## config.mk

```make
export PLATFORM = asap7
export DESIGN_NAME = corr_peak_detector
export DESIGN_NICKNAME = d
export VERILOG_FILES = /design/src/rtl/corr_peak_detector.sv
export SDC_FILE = /design/constraint.sdc
export NUM_CORES = 2
export LEC_CHECK = 0
export ABC_CLOCK_PERIOD_IN_PS = 1305
export BUFFER_PORTS_ARGS = -buffer_cell BUFx2_ASAP7_75t_R
export CAP_MARGIN = 20
export CORE_MARGIN = 0.5
export CORE_UTILIZATION = 48
export CORNER = BC
export DETAILED_ROUTE_END_ITERATION = 12
export HOLD_SLACK_MARGIN = 10.0
export PLACE_DENSITY_LB_ADDON = 0.12
export SETUP_SLACK_MARGIN = 2.0
export SLEW_MARGIN = 20
export SYNTH_ARGS = -nofsm -noshare
export SYNTH_HDL_FRONTEND = slang
export SYNTH_SLANG_ARGS = --single-unit
```

## constraint.sdc

```tcl
# times in ps, capacitances in fF
create_clock -name aclk -period 1305 [get_ports aclk]
set_input_delay 65.25 -clock aclk [delete_from_list [all_inputs] [get_ports aclk]]
set_output_delay 65.25 -clock aclk [all_outputs]
set_load 2 [all_outputs]
```

## src/rtl/corr_peak_detector.sv

```systemverilog
// corr_peak_detector: per-frame |x|^2 peak search over a complex AXI-Stream, one result beat per frame.
//   aclk, aresetn            clock, asynchronous active-low reset
//   S_AXIS_DATA_*            input samples {im, re}, signed, tlast marks frame end
//   M_AXIS_PEAK_*            result: [32:0] peak_mag, [42:33] peak_idx, [43] len_err, [44] detect
//   optional (CORR_THRESH_EN): peak_thresh in, detect_pulse out
module corr_peak_detector #(
  parameter int DATA_W    = 16,
  parameter int FRAME_LEN = 1024,
  parameter int IDX_W     = 10
) (
  input  logic                  aclk,
  input  logic                  aresetn,
  input  logic [2*DATA_W-1:0]   S_AXIS_DATA_tdata,
  input  logic                  S_AXIS_DATA_tvalid,
  input  logic                  S_AXIS_DATA_tlast,
  output logic                  S_AXIS_DATA_tready,
  output logic [63:0]           M_AXIS_PEAK_tdata,
  output logic                  M_AXIS_PEAK_tvalid,
  input  logic                  M_AXIS_PEAK_tready
`ifdef CORR_THRESH_EN
  ,
  input  logic [32:0]           peak_thresh,
  output logic                  detect_pulse
`endif
);
  localparam int PW = 2 * DATA_W;
  localparam int MW = PW + 1;
  localparam logic [IDX_W-1:0] LAST_IDX = IDX_W'(FRAME_LEN - 1);
  typedef enum logic [1:0] {ACCUM, DRAIN, REPORT} state_t;
  state_t              state_q, state_d;
  logic                rdy_q;
  logic [IDX_W-1:0]    cnt_q, cnt_d;
  logic                len_err_q, len_err_d;
  logic [1:0]          drain_q, drain_d;
  logic                s1_valid_q, s1_valid_d, s1_first_q, s1_first_d;
  logic [PW-1:0]       s1_re2_q, s1_re2_d, s1_im2_q, s1_im2_d;
  logic [IDX_W-1:0]    s1_idx_q, s1_idx_d;
  logic                s2_valid_q, s2_valid_d, s2_first_q, s2_first_d;
  logic [MW-1:0]       s2_mag_q, s2_mag_d;
  logic [IDX_W-1:0]    s2_idx_q, s2_idx_d;
  logic [MW-1:0]       max_q, max_d;
  logic [IDX_W-1:0]    max_idx_q, max_idx_d;
  logic                m_valid_q, m_valid_d;
  logic [63:0]         m_data_q, m_data_d;
  logic signed [DATA_W-1:0] re, im;
  logic                acc, at_end, hs, det;
  assign re = S_AXIS_DATA_tdata[DATA_W-1:0];
  assign im = S_AXIS_DATA_tdata[2*DATA_W-1:DATA_W];
  // rdy_q holds tready low until the first edge after reset release
  assign S_AXIS_DATA_tready = rdy_q && (state_q == ACCUM);
  assign M_AXIS_PEAK_tvalid = m_valid_q;
  assign M_AXIS_PEAK_tdata  = m_data_q;
  assign acc    = S_AXIS_DATA_tvalid && S_AXIS_DATA_tready;
  assign at_end = cnt_q == LAST_IDX;
  assign hs     = m_valid_q && M_AXIS_PEAK_tready;
`ifdef CORR_THRESH_EN
  assign det          = max_q >= peak_thresh;
  assign detect_pulse = hs && m_data_q[44];
`else
  assign det = 1'b0;
`endif
  always_comb begin
    s1_valid_d = acc;
    s1_first_d = cnt_q == '0;
    s1_idx_d   = cnt_q;
    s1_re2_d   = re * re;
    s1_im2_d   = im * im;
    s2_valid_d = s1_valid_q;
    s2_first_d = s1_first_q;
    s2_idx_d   = s1_idx_q;
    // both products are non-negative, so zero-extension keeps the 33-bit sum exact
    s2_mag_d   = MW'(s1_re2_q) + MW'(s1_im2_q);
    max_d      = max_q;
    max_idx_d  = max_idx_q;
    if (state_q == REPORT && hs) begin
      max_d     = '0;
      max_idx_d = '0;
    end else if (s2_valid_q && (s2_first_q || s2_mag_q > max_q)) begin
      max_d     = s2_mag_q;
      max_idx_d = s2_idx_q;
    end
  end
  always_comb begin
    state_d   = state_q;
    cnt_d     = cnt_q;
    len_err_d = len_err_q;
    drain_d   = drain_q;
    m_valid_d = m_valid_q;
    m_data_d  = m_data_q;
    unique case (state_q)
      ACCUM: if (acc) begin
        cnt_d = at_end ? cnt_q : cnt_q + 1'b1;
        if (S_AXIS_DATA_tlast || at_end) begin
          state_d   = DRAIN;
          drain_d   = '0;
          // early tlast, or a full frame without tlast
          len_err_d = len_err_q | (S_AXIS_DATA_tlast ^ at_end);
        end
      end
      DRAIN: begin
        drain_d = drain_q + 1'b1;
        // the last sample's compare lands the edge before this one
        if (drain_q == 2'd2) begin
          state_d   = REPORT;
          m_valid_d = 1'b1;
          m_data_d  = 64'({det, len_err_q, 10'(max_idx_q), max_q});
        end
      end
      REPORT: if (hs) begin
        state_d   = ACCUM;
        cnt_d     = '0;
        len_err_d = 1'b0;
        m_valid_d = 1'b0;
        m_data_d  = '0;
      end
      default: state_d = ACCUM;
    endcase
  end
  always_ff @(posedge aclk or negedge aresetn)
    if (!aresetn) begin
      state_q    <= ACCUM;
      rdy_q      <= 1'b0;
      cnt_q      <= '0;
      len_err_q  <= 1'b0;
      drain_q    <= '0;
      s1_valid_q <= 1'b0;
      s1_first_q <= 1'b0;
      s1_re2_q   <= '0;
      s1_im2_q   <= '0;
      s1_idx_q   <= '0;
      s2_valid_q <= 1'b0;
      s2_first_q <= 1'b0;
      s2_mag_q   <= '0;
      s2_idx_q   <= '0;
      max_q      <= '0;
      max_idx_q  <= '0;
      m_valid_q  <= 1'b0;
      m_data_q   <= '0;
    end else begin
      state_q    <= state_d;
      rdy_q      <= 1'b1;
      cnt_q      <= cnt_d;
      len_err_q  <= len_err_d;
      drain_q    <= drain_d;
      s1_valid_q <= s1_valid_d;
      s1_first_q <= s1_first_d;
      s1_re2_q   <= s1_re2_d;
      s1_im2_q   <= s1_im2_d;
      s1_idx_q   <= s1_idx_d;
      s2_valid_q <= s2_valid_d;
      s2_first_q <= s2_first_d;
      s2_mag_q   <= s2_mag_d;
      s2_idx_q   <= s2_idx_d;
      max_q      <= max_d;
      max_idx_q  <= max_idx_d;
      m_valid_q  <= m_valid_d;
      m_data_q   <= m_data_d;
    end
endmodule

```

## asap7_excerpts/config.mk

```make
# Excerpt of asap7/config.mk
# The design's config.mk overrides what is set with ?=.
export DONT_USE_CELLS          = *x1p*_ASAP7* *xp*_ASAP7*
export DONT_USE_CELLS          += SDF* ICG*
export IO_PLACER_H             ?= M4
export IO_PLACER_V             ?= M5
export PLACE_DENSITY ?= 0.60
export MIN_ROUTING_LAYER       ?= M2
export MIN_CLK_ROUTING_LAYER   ?= M4
export MAX_ROUTING_LAYER       ?= M7
```

## asap7_excerpts/tech.lef

```lef
# Excerpt of asap7/lef/asap7_tech_1x_201209.lef
LAYER M2
  TYPE ROUTING ;
  DIRECTION HORIZONTAL ;
  WIDTH 0.018 ;
  PITCH 0.045 0.036 ;
END M2
LAYER M3
  TYPE ROUTING ;
  DIRECTION VERTICAL ;
  PITCH 0.036 ;
  WIDTH 0.018 ;
END M3
LAYER M4
  TYPE ROUTING ;
  DIRECTION HORIZONTAL ;
  PITCH 0.048 ;
  WIDTH 0.024 ;
END M4
LAYER M5
  TYPE ROUTING ;
  DIRECTION VERTICAL ;
  PITCH 0.048 ;
  WIDTH 0.024 ;
END M5
LAYER M6
  TYPE ROUTING ;
  DIRECTION HORIZONTAL ;
  PITCH 0.064 ;
  WIDTH 0.032 ;
END M6
LAYER M7
  TYPE ROUTING ;
  DIRECTION VERTICAL ;
  PITCH 0.064 ;
  WIDTH 0.032 ;
  TYPE ROUTING ;
  DIRECTION VERTICAL ;
END M7
# Excerpt of asap7/lef/asap7sc7p5t_28_R_1x_220121a.lef
SITE asap7sc7p5t
  CLASS CORE ;
  SIZE 0.054 BY 0.270 ;
END asap7sc7p5t
```

## asap7_excerpts/setRC.tcl

```tcl
# Excerpt of asap7/setRC.tcl
# kohm/um and fF/um, for estimates until the routed wires are extracted.
set_layer_rc -layer M2 -resistance 4.62311E-02 -capacitance 1.84542E-01
set_layer_rc -layer M3 -resistance 3.63251E-02 -capacitance 1.53955E-01
set_layer_rc -layer M4 -resistance 2.03083E-02 -capacitance 1.89434E-01
set_layer_rc -layer M5 -resistance 1.93005E-02 -capacitance 1.71593E-01
set_layer_rc -layer M6 -resistance 1.18619E-02 -capacitance 1.76146E-01
set_layer_rc -layer M7 -resistance 1.25311E-02 -capacitance 1.47030E-01
set_wire_rc -signal -resistance 3.23151E-02 -capacitance 1.73323E-01
set_wire_rc -clock -resistance 5.13971E-02 -capacitance 1.44549E-01
```

## asap7_excerpts/cells.lib

```liberty
/* Excerpt of the cell library that the flow read, with its values unchanged. Cells: for some kinds
   of gate, the type with the most total area after synthesis. It also covers part of the worst
   setup path after layout. Delay tables are given for some arcs of that path, cut to the rows and
   columns near its slews and loads. Of an arc's conditions, only those that set its delay on the
   path are kept. Units and nominal conditions, the same in each file, are given once. Other cells,
   attributes and tables are omitted. */
/* asap7/lib/NLDM/asap7sc7p5t_INVBUF_RVT_FF_nldm_220122.lib.gz */
library (asap7sc7p5t_INVBUF_RVT_FF_nldm_211120) {
  delay_model : table_lookup;
  capacitive_load_unit (1,ff);
  leakage_power_unit : "1pW";
  time_unit : "1ps";
  voltage_unit : "1V";
  nom_temperature : 0;
  nom_voltage : 0.77;
  operating_conditions (PVT_0P77V_0C) {
    process : 1;
    temperature : 0;
    voltage : 0.77;
  }
  lu_table_template (delay_template_7x7_x1) {
    variable_1 : input_net_transition;
    variable_2 : total_output_net_capacitance;
  }
  cell (BUFx2_ASAP7_75t_R) {
    area : 0.0729;
    pin (Y) {
      direction : output;
      function : "A";
      timing () {
        related_pin : "A";
        timing_sense : positive_unate;
        timing_type : combinational;
        cell_rise (delay_template_7x7_x1) {
          index_1 ("5, 10");
          index_2 ("23.04, 46.08");
          values ( \
            "42.2618, 72.6543", \
            "43.7948, 74.1835" \
          );
        }
      }
    }
    pin (A) {
      direction : input;
      capacitance : 0.577042;
    }
  }
  cell (INVx1_ASAP7_75t_R) {
    area : 0.04374;
    leakage_power () {
      value : 32.6162;
    }
    pin (Y) {
      direction : output;
      function : "!A";
      timing () {
        related_pin : "A";
        timing_sense : negative_unate;
        timing_type : combinational;
        cell_rise (delay_template_7x7_x1) {
          index_1 ("10, 20, 40, 80");
          index_2 ("0.72, 1.44, 2.88, 5.76");
          values ( \
            "6.61307, 8.77241, 12.5882, 20.1878", \
            "8.68634, 11.5546, 16.0743, 23.6779", \
            "11.5826, 15.3862, 21.4407, 30.6086", \
            "15.5679, 20.7902, 28.861, 41.2033" \
          );
        }
      }
    }
    pin (A) {
      direction : input;
      capacitance : 0.683716;
    }
  }
}
/* asap7/lib/NLDM/asap7sc7p5t_OA_RVT_FF_nldm_211120.lib.gz */
library (asap7sc7p5t_OA_RVT_FF_nldm_211120) {
  lu_table_template (delay_template_7x7_x1) {
    variable_1 : input_net_transition;
    variable_2 : total_output_net_capacitance;
  }
  cell (OA21x2_ASAP7_75t_R) {
    area : 0.10206;
    pin (Y) {
      direction : output;
      function : "(A1 * B) + (A2 * B)";
      timing () {
        related_pin : "B";
        timing_sense : positive_unate;
        timing_type : combinational;
        when : "(A1 * !A2)";
        cell_fall (delay_template_7x7_x1) {
          index_1 ("5, 10");
          index_2 ("1.44, 2.88, 5.76");
          values ( \
            "12.4676, 14.6307, 18.3546", \
            "14.1212, 16.2854, 20.017" \
          );
        }
      }
    }
    pin (A1) {
      direction : input;
      capacitance : 0.618357;
    }
    pin (A2) {
      direction : input;
      capacitance : 0.64849;
    }
    pin (B) {
      direction : input;
      capacitance : 0.636321;
    }
  }
}
/* asap7/lib/NLDM/asap7sc7p5t_SIMPLE_RVT_FF_nldm_211120.lib.gz */
library (asap7sc7p5t_SIMPLE_RVT_FF_nldm_250407) {
  lu_table_template (delay_template_7x7) {
    variable_1 : input_net_transition;
    variable_2 : total_output_net_capacitance;
  }
  cell (AND2x2_ASAP7_75t_R) {
    area : 0.08748;
    cell_leakage_power : 91.3895;
    leakage_power () {
      value : 91.3895;
    }
    pin (Y) {
      direction : output;
      function : "(A * B)";
    }
    pin (A) {
      direction : input;
      capacitance : 0.565527;
    }
    pin (B) {
      direction : input;
      capacitance : 0.577011;
    }
  }
  cell (FAx1_ASAP7_75t_R) {
    area : 0.20412;
    cell_leakage_power : 145.43;
    leakage_power () {
      value : 145.43;
    }
    pin (CON) {
      direction : output;
      function : "(!A * !B) + (!A * !CI) + (!B * !CI)";
    }
    pin (SN) {
      direction : output;
      function : "(A * B * !CI) + (A * !B * CI) + (!A * B * CI) + (!A * !B * !CI)";
      timing () {
        related_pin : "CON";
        timing_sense : negative_unate;
        timing_type : combinational_fall;
        when : "(A * B * !CI)";
        cell_fall (delay_template_7x7) {
          index_1 ("20, 40, 80");
          index_2 ("0.72, 1.44");
          values ( \
            "10.9948, 13.9784", \
            "13.8285, 17.8343", \
            "17.2182, 22.5335" \
          );
        }
      }
    }
    pin (A) {
      direction : input;
      capacitance : 2.04328;
    }
    pin (B) {
      direction : input;
      capacitance : 2.24198;
    }
    pin (CI) {
      direction : input;
      capacitance : 1.65129;
    }
  }
  cell (MAJx2_ASAP7_75t_R) {
    area : 0.13122;
    pin (Y) {
      direction : output;
      function : "(A * B) + (A * C) + (B * C)";
      timing () {
        related_pin : "C";
        timing_sense : positive_unate;
        timing_type : combinational;
        when : "(!A * B)";
        cell_fall (delay_template_7x7) {
          index_1 ("5, 10, 20, 40");
          index_2 ("1.44, 2.88");
          values ( \
            "19.4787, 22.0238", \
            "20.8327, 23.3755", \
            "23.2751, 25.8125", \
            "27.2151, 29.8201" \
          );
        }
      }
    }
    pin (A) {
      direction : input;
      capacitance : 0.660089;
    }
    pin (B) {
      direction : input;
      capacitance : 1.2507;
    }
    pin (C) {
      direction : input;
      capacitance : 1.07706;
    }
  }
  cell (OR2x2_ASAP7_75t_R) {
    area : 0.08748;
    pin (Y) {
      direction : output;
      function : "(A) + (B)";
      timing () {
        related_pin : "B";
        timing_sense : positive_unate;
        timing_type : combinational;
        cell_fall (delay_template_7x7) {
          index_1 ("40, 80, 160");
          index_2 ("1.44, 2.88, 5.76");
          values ( \
            "25.3558, 27.8826, 32.067", \
            "31.7211, 34.3749, 38.662", \
            "40.5492, 43.4688, 47.965" \
          );
        }
      }
    }
    pin (A) {
      direction : input;
      capacitance : 0.574119;
    }
    pin (B) {
      direction : input;
      capacitance : 0.572042;
    }
  }
  cell (XNOR2x2_ASAP7_75t_R) {
    area : 0.16038;
    cell_leakage_power : 154.365;
    leakage_power () {
      value : 154.365;
    }
    pin (Y) {
      direction : output;
      function : "(A * B) + (!A * !B)";
    }
    pin (A) {
      direction : input;
      capacitance : 1.08224;
    }
    pin (B) {
      direction : input;
      capacitance : 1.01434;
    }
  }
  cell (XOR2x2_ASAP7_75t_R) {
    area : 0.16038;
    pin (Y) {
      direction : output;
      function : "(A * !B) + (!A * B)";
      timing () {
        related_pin : "B";
        timing_sense : non_unate;
        timing_type : combinational;
        cell_rise (delay_template_7x7) {
          index_1 ("5, 10");
          index_2 ("1.44, 2.88");
          values ( \
            "23.7563, 26.3745", \
            "25.3921, 28.0178" \
          );
        }
      }
    }
    pin (A) {
      direction : input;
      capacitance : 0.995826;
    }
    pin (B) {
      direction : input;
      capacitance : 1.08174;
    }
  }
}
/* asap7/lib/NLDM/asap7sc7p5t_SEQ_RVT_FF_nldm_220123.lib */
library (asap7sc7p5t_SEQ_RVT_FF_nldm_220123) {
  cell (DFFASRHQNx1_ASAP7_75t_R) {
    area : 0.37908;
    leakage_power () {
      value : 190.671;
    }
    pin (QN) {
      direction : output;
      function : "IQN";
    }
    pin (CLK) {
      direction : input;
      capacitance : 0.503152;
    }
    pin (D) {
      direction : input;
      capacitance : 0.623429;
    }
    pin (RESETN) {
      direction : input;
      capacitance : 0.802909;
    }
    pin (SETN) {
      direction : input;
      capacitance : 1.16446;
    }
    ff (IQN,IQNN) {
      clear : "!SETN";
      clocked_on : "CLK";
      next_state : "!D";
      preset : "!RESETN";
    }
  }
}
```

# The excerpt's cells in the synthesized netlist
# synth_cell_usage
cell,n,total_area_um2
DFFASRHQNx1,223,84.535
FAx1,330,67.360
XNOR2x2,295,47.312
INVx1,629,27.512
AND2x2,284,24.844
MAJx2,183,24.013
XOR2x2,146,23.415
OA21x2,124,12.655
BUFx2,138,10.060
OR2x2,61,5.336
other types (38),615,67.272
total,3028,394.316

# Slew, load and delay along the final worst setup path
# Extracted parasitics: loads include the wires, and delays are computed at the effective capacitance, not at the whole load.
# layout_launch
path_kind,input to register
port_arrival_ps,65.2
# layout_path_arcs
cell,arc,edges,input_wire_delay_ps,input_slew_ps,fanout,load_cap_fF,cell_delay_ps,out_arrival_ps
BUFx2,A to Y,rise to rise,0.0,0.1,41,38.78,56.5,121.8
INVx1,A to Y,rise to fall,10.5,131.9,5,6.84,46.0,178.3
OR2x2,A to Y,fall to fall,0.3,63.0,1,2.20,27.6,206.3
FAx1,A to CON,fall to rise,0.2,12.0,1,2.38,24.5,231.0
FAx1,CON to SN,rise to fall,0.0,45.7,1,0.77,14.6,245.6
INVx1,A to Y,fall to rise,0.1,25.4,1,2.31,15.5,261.2
FAx1,B to SN,rise to fall,0.2,20.1,1,2.14,48.0,309.4
FAx1,A to SN,fall to fall,0.1,46.0,1,0.91,37.8,347.4
INVx1,A to Y,fall to rise,0.1,27.7,1,2.17,15.5,363.0
FAx1,A to SN,rise to fall,0.2,19.9,1,0.78,31.3,394.4
INVx1,A to Y,fall to rise,0.1,21.4,1,2.11,13.9,408.4
FAx1,A to SN,rise to fall,0.1,17.9,1,0.76,30.6,439.1
INVx1,A to Y,fall to rise,0.1,20.9,1,2.27,14.3,453.5
FAx1,B to SN,rise to fall,0.1,18.6,3,3.07,58.9,512.4
OR2x2,B to Y,fall to fall,0.2,64.1,1,1.15,28.6,541.2
MAJx2,C to Y,fall to fall,0.1,9.0,2,1.75,21.1,562.4
MAJx2,C to Y,fall to fall,0.2,10.7,1,1.13,20.4,583.0
MAJx2,C to Y,fall to fall,0.1,10.3,1,1.17,20.4,603.5
MAJx2,C to Y,fall to fall,0.1,10.3,1,1.24,20.5,624.1
MAJx2,C to Y,fall to fall,0.1,9.8,1,0.69,19.4,643.6
OA21x2,B to Y,fall to fall,0.1,8.5,2,1.80,14.1,657.8
OA21x2,A1 to Y,fall to fall,0.2,9.1,2,1.86,18.5,676.5
OA21x2,A1 to Y,fall to fall,0.2,9.3,1,1.16,17.4,694.1
XOR2x2,B to Y,fall to rise,0.1,7.3,1,0.67,23.1,717.3
# layout_capture
t_arrival_ps,717.3
required_time_ps,1349.8
slack_ps,632.5

==> flow_summary.yaml <==
sta:
  fin_crit_sh: 0.5153
  tns_ps: 0
  setup_viol: 0
  fin_crit_ps: 672.5
  finalMaxSlewViolations: 0
  clock.fmax_mhz: 1487
  hold_violations: 0
  skew_ps: 6.246
  rsz0062_at_grt: "false"
  worstMarginPinSlew_ps: 211.5
  maxSlewHeadroom: 0.3391
global_route:
  grt_max_degree: 120
  grt_pass1_wl_um: 11930
  overflow: 0
  grt_use_total: 0.1007
  grt_pass1_vias: 23630
setup_path:
  critPathArrivalTime_ps: 717
  crit_path_end_kind: "flip-flop"
  cp_max_fo: 41
  crit_type: "in2reg"
  cp.required_ps: 1350
  r2r_setup_slack_ps: 863
  r2r_start: "max_q[16]"
  rr_worst_depth: 10
  cp-start-kind: "input pin"
  startpoint: "S_AXIS_DATA_tdata[15]"
  endpoint: "s1_re2_q[30]"
  r2r_end: "max_q[3]"
placed_design:
  gp_congestion: 0.5792
  hpwl_um: 5838
  numPortBuffers: 82
layout:
  nFillCells: 4318
  drive_above_1_share: 0.3921
  final_nets: 3595
  area_delta_synth_final_pct: 4.884
  num_antenna_cells: 0
yosys:
  ys_seq_area_frac: 0.2144
  yosysTopAreaCell: "DFFASRHQNx1"
  synth_flop_cell: "DFFASRHQNx1"
  avgSynthCellArea_um2: 0.1302
  synthTopCellsByArea: "DFFASRHQNx1 21%, FAx1 17%, XNOR2x2 12%"
  synth_cell_types: 48
  async_reset_ff_frac: 1.000
  synthCells: 3028
  ys_seq_elements: 223
  yosysMostFrequentCell: "INVx1"
  synth_area_um2: 394.3
  synth_largest_type_area_fraction: 0.2144
  yosys-top-cells-count: "629 x INVx1, 330 x FAx1, 295 x XNOR2x2"
  yosys_warnings: 1
die:
  die_y_um: 29.66
  ios: 103
  core_um2: 819.1
  die_w_um: 29.66
  dieArea_um2: 879.8
  rows: 106
  start_util: 0.4814
route:
  num_vias: 24230
  firstDrtPassIters: 4
  ant_nets: 0
  via_per_inst: 6.923
  wire_per_inst_um: 2.065
  drc_errors: 0
  wirelength_um: 7227
  drtIter0Drc: 717
outcome:
  status: "completed"
clock_tree:
  clkTransAtPathRegs_ps: 13
  clockBufferDepth: 3
  root_buffer: "BUFx8"
  cts_buffers: 13
  insertion_delay_ps: 62
  cts_hold_buf: 0
  ctsResizeCount: 0
  clkSinkCount: 223
  cts_tree: "done"
  cts_setup_buffers: 0
  htree_num_levels: 1
job:
  drv_cap: 0
min_path:
  min_path_type: "in2reg"
metrics by stage:
stage          instances  hold slack, ps  utilization  setup WS [ps]  cell area [um^2]
3_5_place_dp        3477           31.10       0.4986          572.7             408.4
5_1_grt             3500           17.07       0.5049          607.8             413.6
2_1_floorplan       3271           30.83            -          614.2             404.9
6_report            3500           20.99       0.5049          632.5             413.6
4_1_cts             3498           12.52       0.5044          637.6             413.2
3_3_place_gp        3475           30.87       0.4981          577.5             408.0
kinds of logic (layout without fill, tap and decap cells):
| logic type | count (synthesis) | after routing | share of synthesized area |
|---|---|---|---|
| AND/OR/NAND/NOR | 649 | 649 | 0.1465 |
| other | 2 | 245 | 0.0002219 |
| flip-flops | 223 | 223 | 0.2144 |
| AO/OA/AOI/OAI | 418 | 418 | 0.1276 |
| adder cells (fa/ha/maj) | 513 | 513 | 0.2317 |
| buffers and inverters | 777 | 740 | 0.09795 |
| XOR/XNOR | 446 | 446 | 0.1816 |
final cells by class:
class | count | area [um^2] | share of cell area
tap | 266 | 7.757 | 0.01875
timing repair buffer | 90 | 7.217 | 0.01745
clock buffer | 18 | 4.520 | 0.01093
clock inverter | 3 | 0.2187 | 0.0005288
inverter | 629 | 27.51 | 0.06652
sequential | 223 | 84.53 | 0.2044
multi-input combinational | 2026 | 271.1 | 0.6555
tie | 245 | 10.72 | 0.02591
sequential cells by signal, summed over array words and instances (netlist names), 2 cells and up:
register / cells
s1_re2_q: 31
s2_mag_q: 33
cnt_q: 10
s1_im2_q: 31
max_q: 33
max_idx_q: 10
s1_idx_q: 10
M_AXIS_PEAK_tdata: 44
drain_q: 2
s2_idx_q: 10
state_q: 2
cells in the final DEF, fill, tap and decap left out, types with 3 or more instances in the layout:
| cell | netlist | layout |
|---|---|---|
| TIELOx1 | 1 | 20 |
| NAND2x1 | 111 | 111 |
| OA211x2 | 29 | 29 |
| AO32x1 | 14 | 14 |
| FAx1 | 330 | 330 |
| OA222x2 | 4 | 4 |
| XNOR2x2 | 295 | 295 |
| DFFASRHQNx1 | 223 | 223 |
| AO22x1 | 9 | 9 |
| BUFx8 | 0 | 4 |
| BUFx3 | 7 | 3 |
| OR2x2 | 61 | 61 |
| OR3x1 | 69 | 68 |
| MAJx2 | 183 | 183 |
| OAI22x1 | 5 | 5 |
| AOI21x1 | 15 | 15 |
| OAI21x1 | 68 | 68 |
| OA22x2 | 11 | 11 |
| AOI22x1 | 3 | 3 |
| BUFx2 | 138 | 84 |
| INVx3 | 0 | 3 |
| BUFx16f | 0 | 11 |
| AOI221x1 | 3 | 3 |
| NOR2x1 | 58 | 58 |
| OA21x2 | 124 | 124 |
| AOI211x1 | 44 | 44 |
| AO21x1 | 65 | 65 |
| INVx1 | 629 | 629 |
| XNOR2x1 | 5 | 5 |
| AND2x2 | 284 | 284 |
| OA31x2 | 8 | 8 |
| OR4x1 | 11 | 11 |
| XOR2x2 | 146 | 146 |
| AND4x1 | 11 | 10 |
| AO221x1 | 9 | 9 |
| AND3x1 | 35 | 35 |
| TIEHIx1 | 1 | 225 |
metal layers:
layer,up-vias,share of wire,GRT usage,wire length (um)
M1,8749,-,-,-
M2,14470,0.40,0.2499,2866
M3,934,0.53,0.2188,3853
M4,75,0.061,0.01006,442
M5,0,0.0089,0.008354,64
M6,0,0,0,0
M7,-,0,0,0
worst min path at each step:
stage | to | cells after the start | startpoint | slack (ps)
after global routing | s1_valid_q | 2 | S_AXIS_DATA_tvalid | 17
after CTS | M_AXIS_PEAK_tdata[30] | 1 | aresetn | 13
after floorplan | s2_first_q | 1 | s1_first_q | 31
after detailed placement | s2_idx_q[1] | 1 | s1_idx_q[1] | 31
final | s1_valid_q | 2 | S_AXIS_DATA_tvalid | 21
after global placement | s2_idx_q[1] | 1 | s1_idx_q[1] | 31
critical path, stage by stage:
cell,delay (ps)
BUFx2,57
INVx1,46
OR2x2,28
FAx1,39
INVx1,15
FAx1,48
FAx1,38
INVx1,16
FAx1,31
INVx1,14
FAx1,31
INVx1,14
FAx1,59
OR2x2,29
MAJx2,21
MAJx2,20
MAJx2,20
MAJx2,21
MAJx2,19
OA21x2,14
OA21x2,19
OA21x2,17
XOR2x2,23
Power is not shown: default switching activity piles up to over one toggle a cycle in this logic, so the estimate is an artifact.
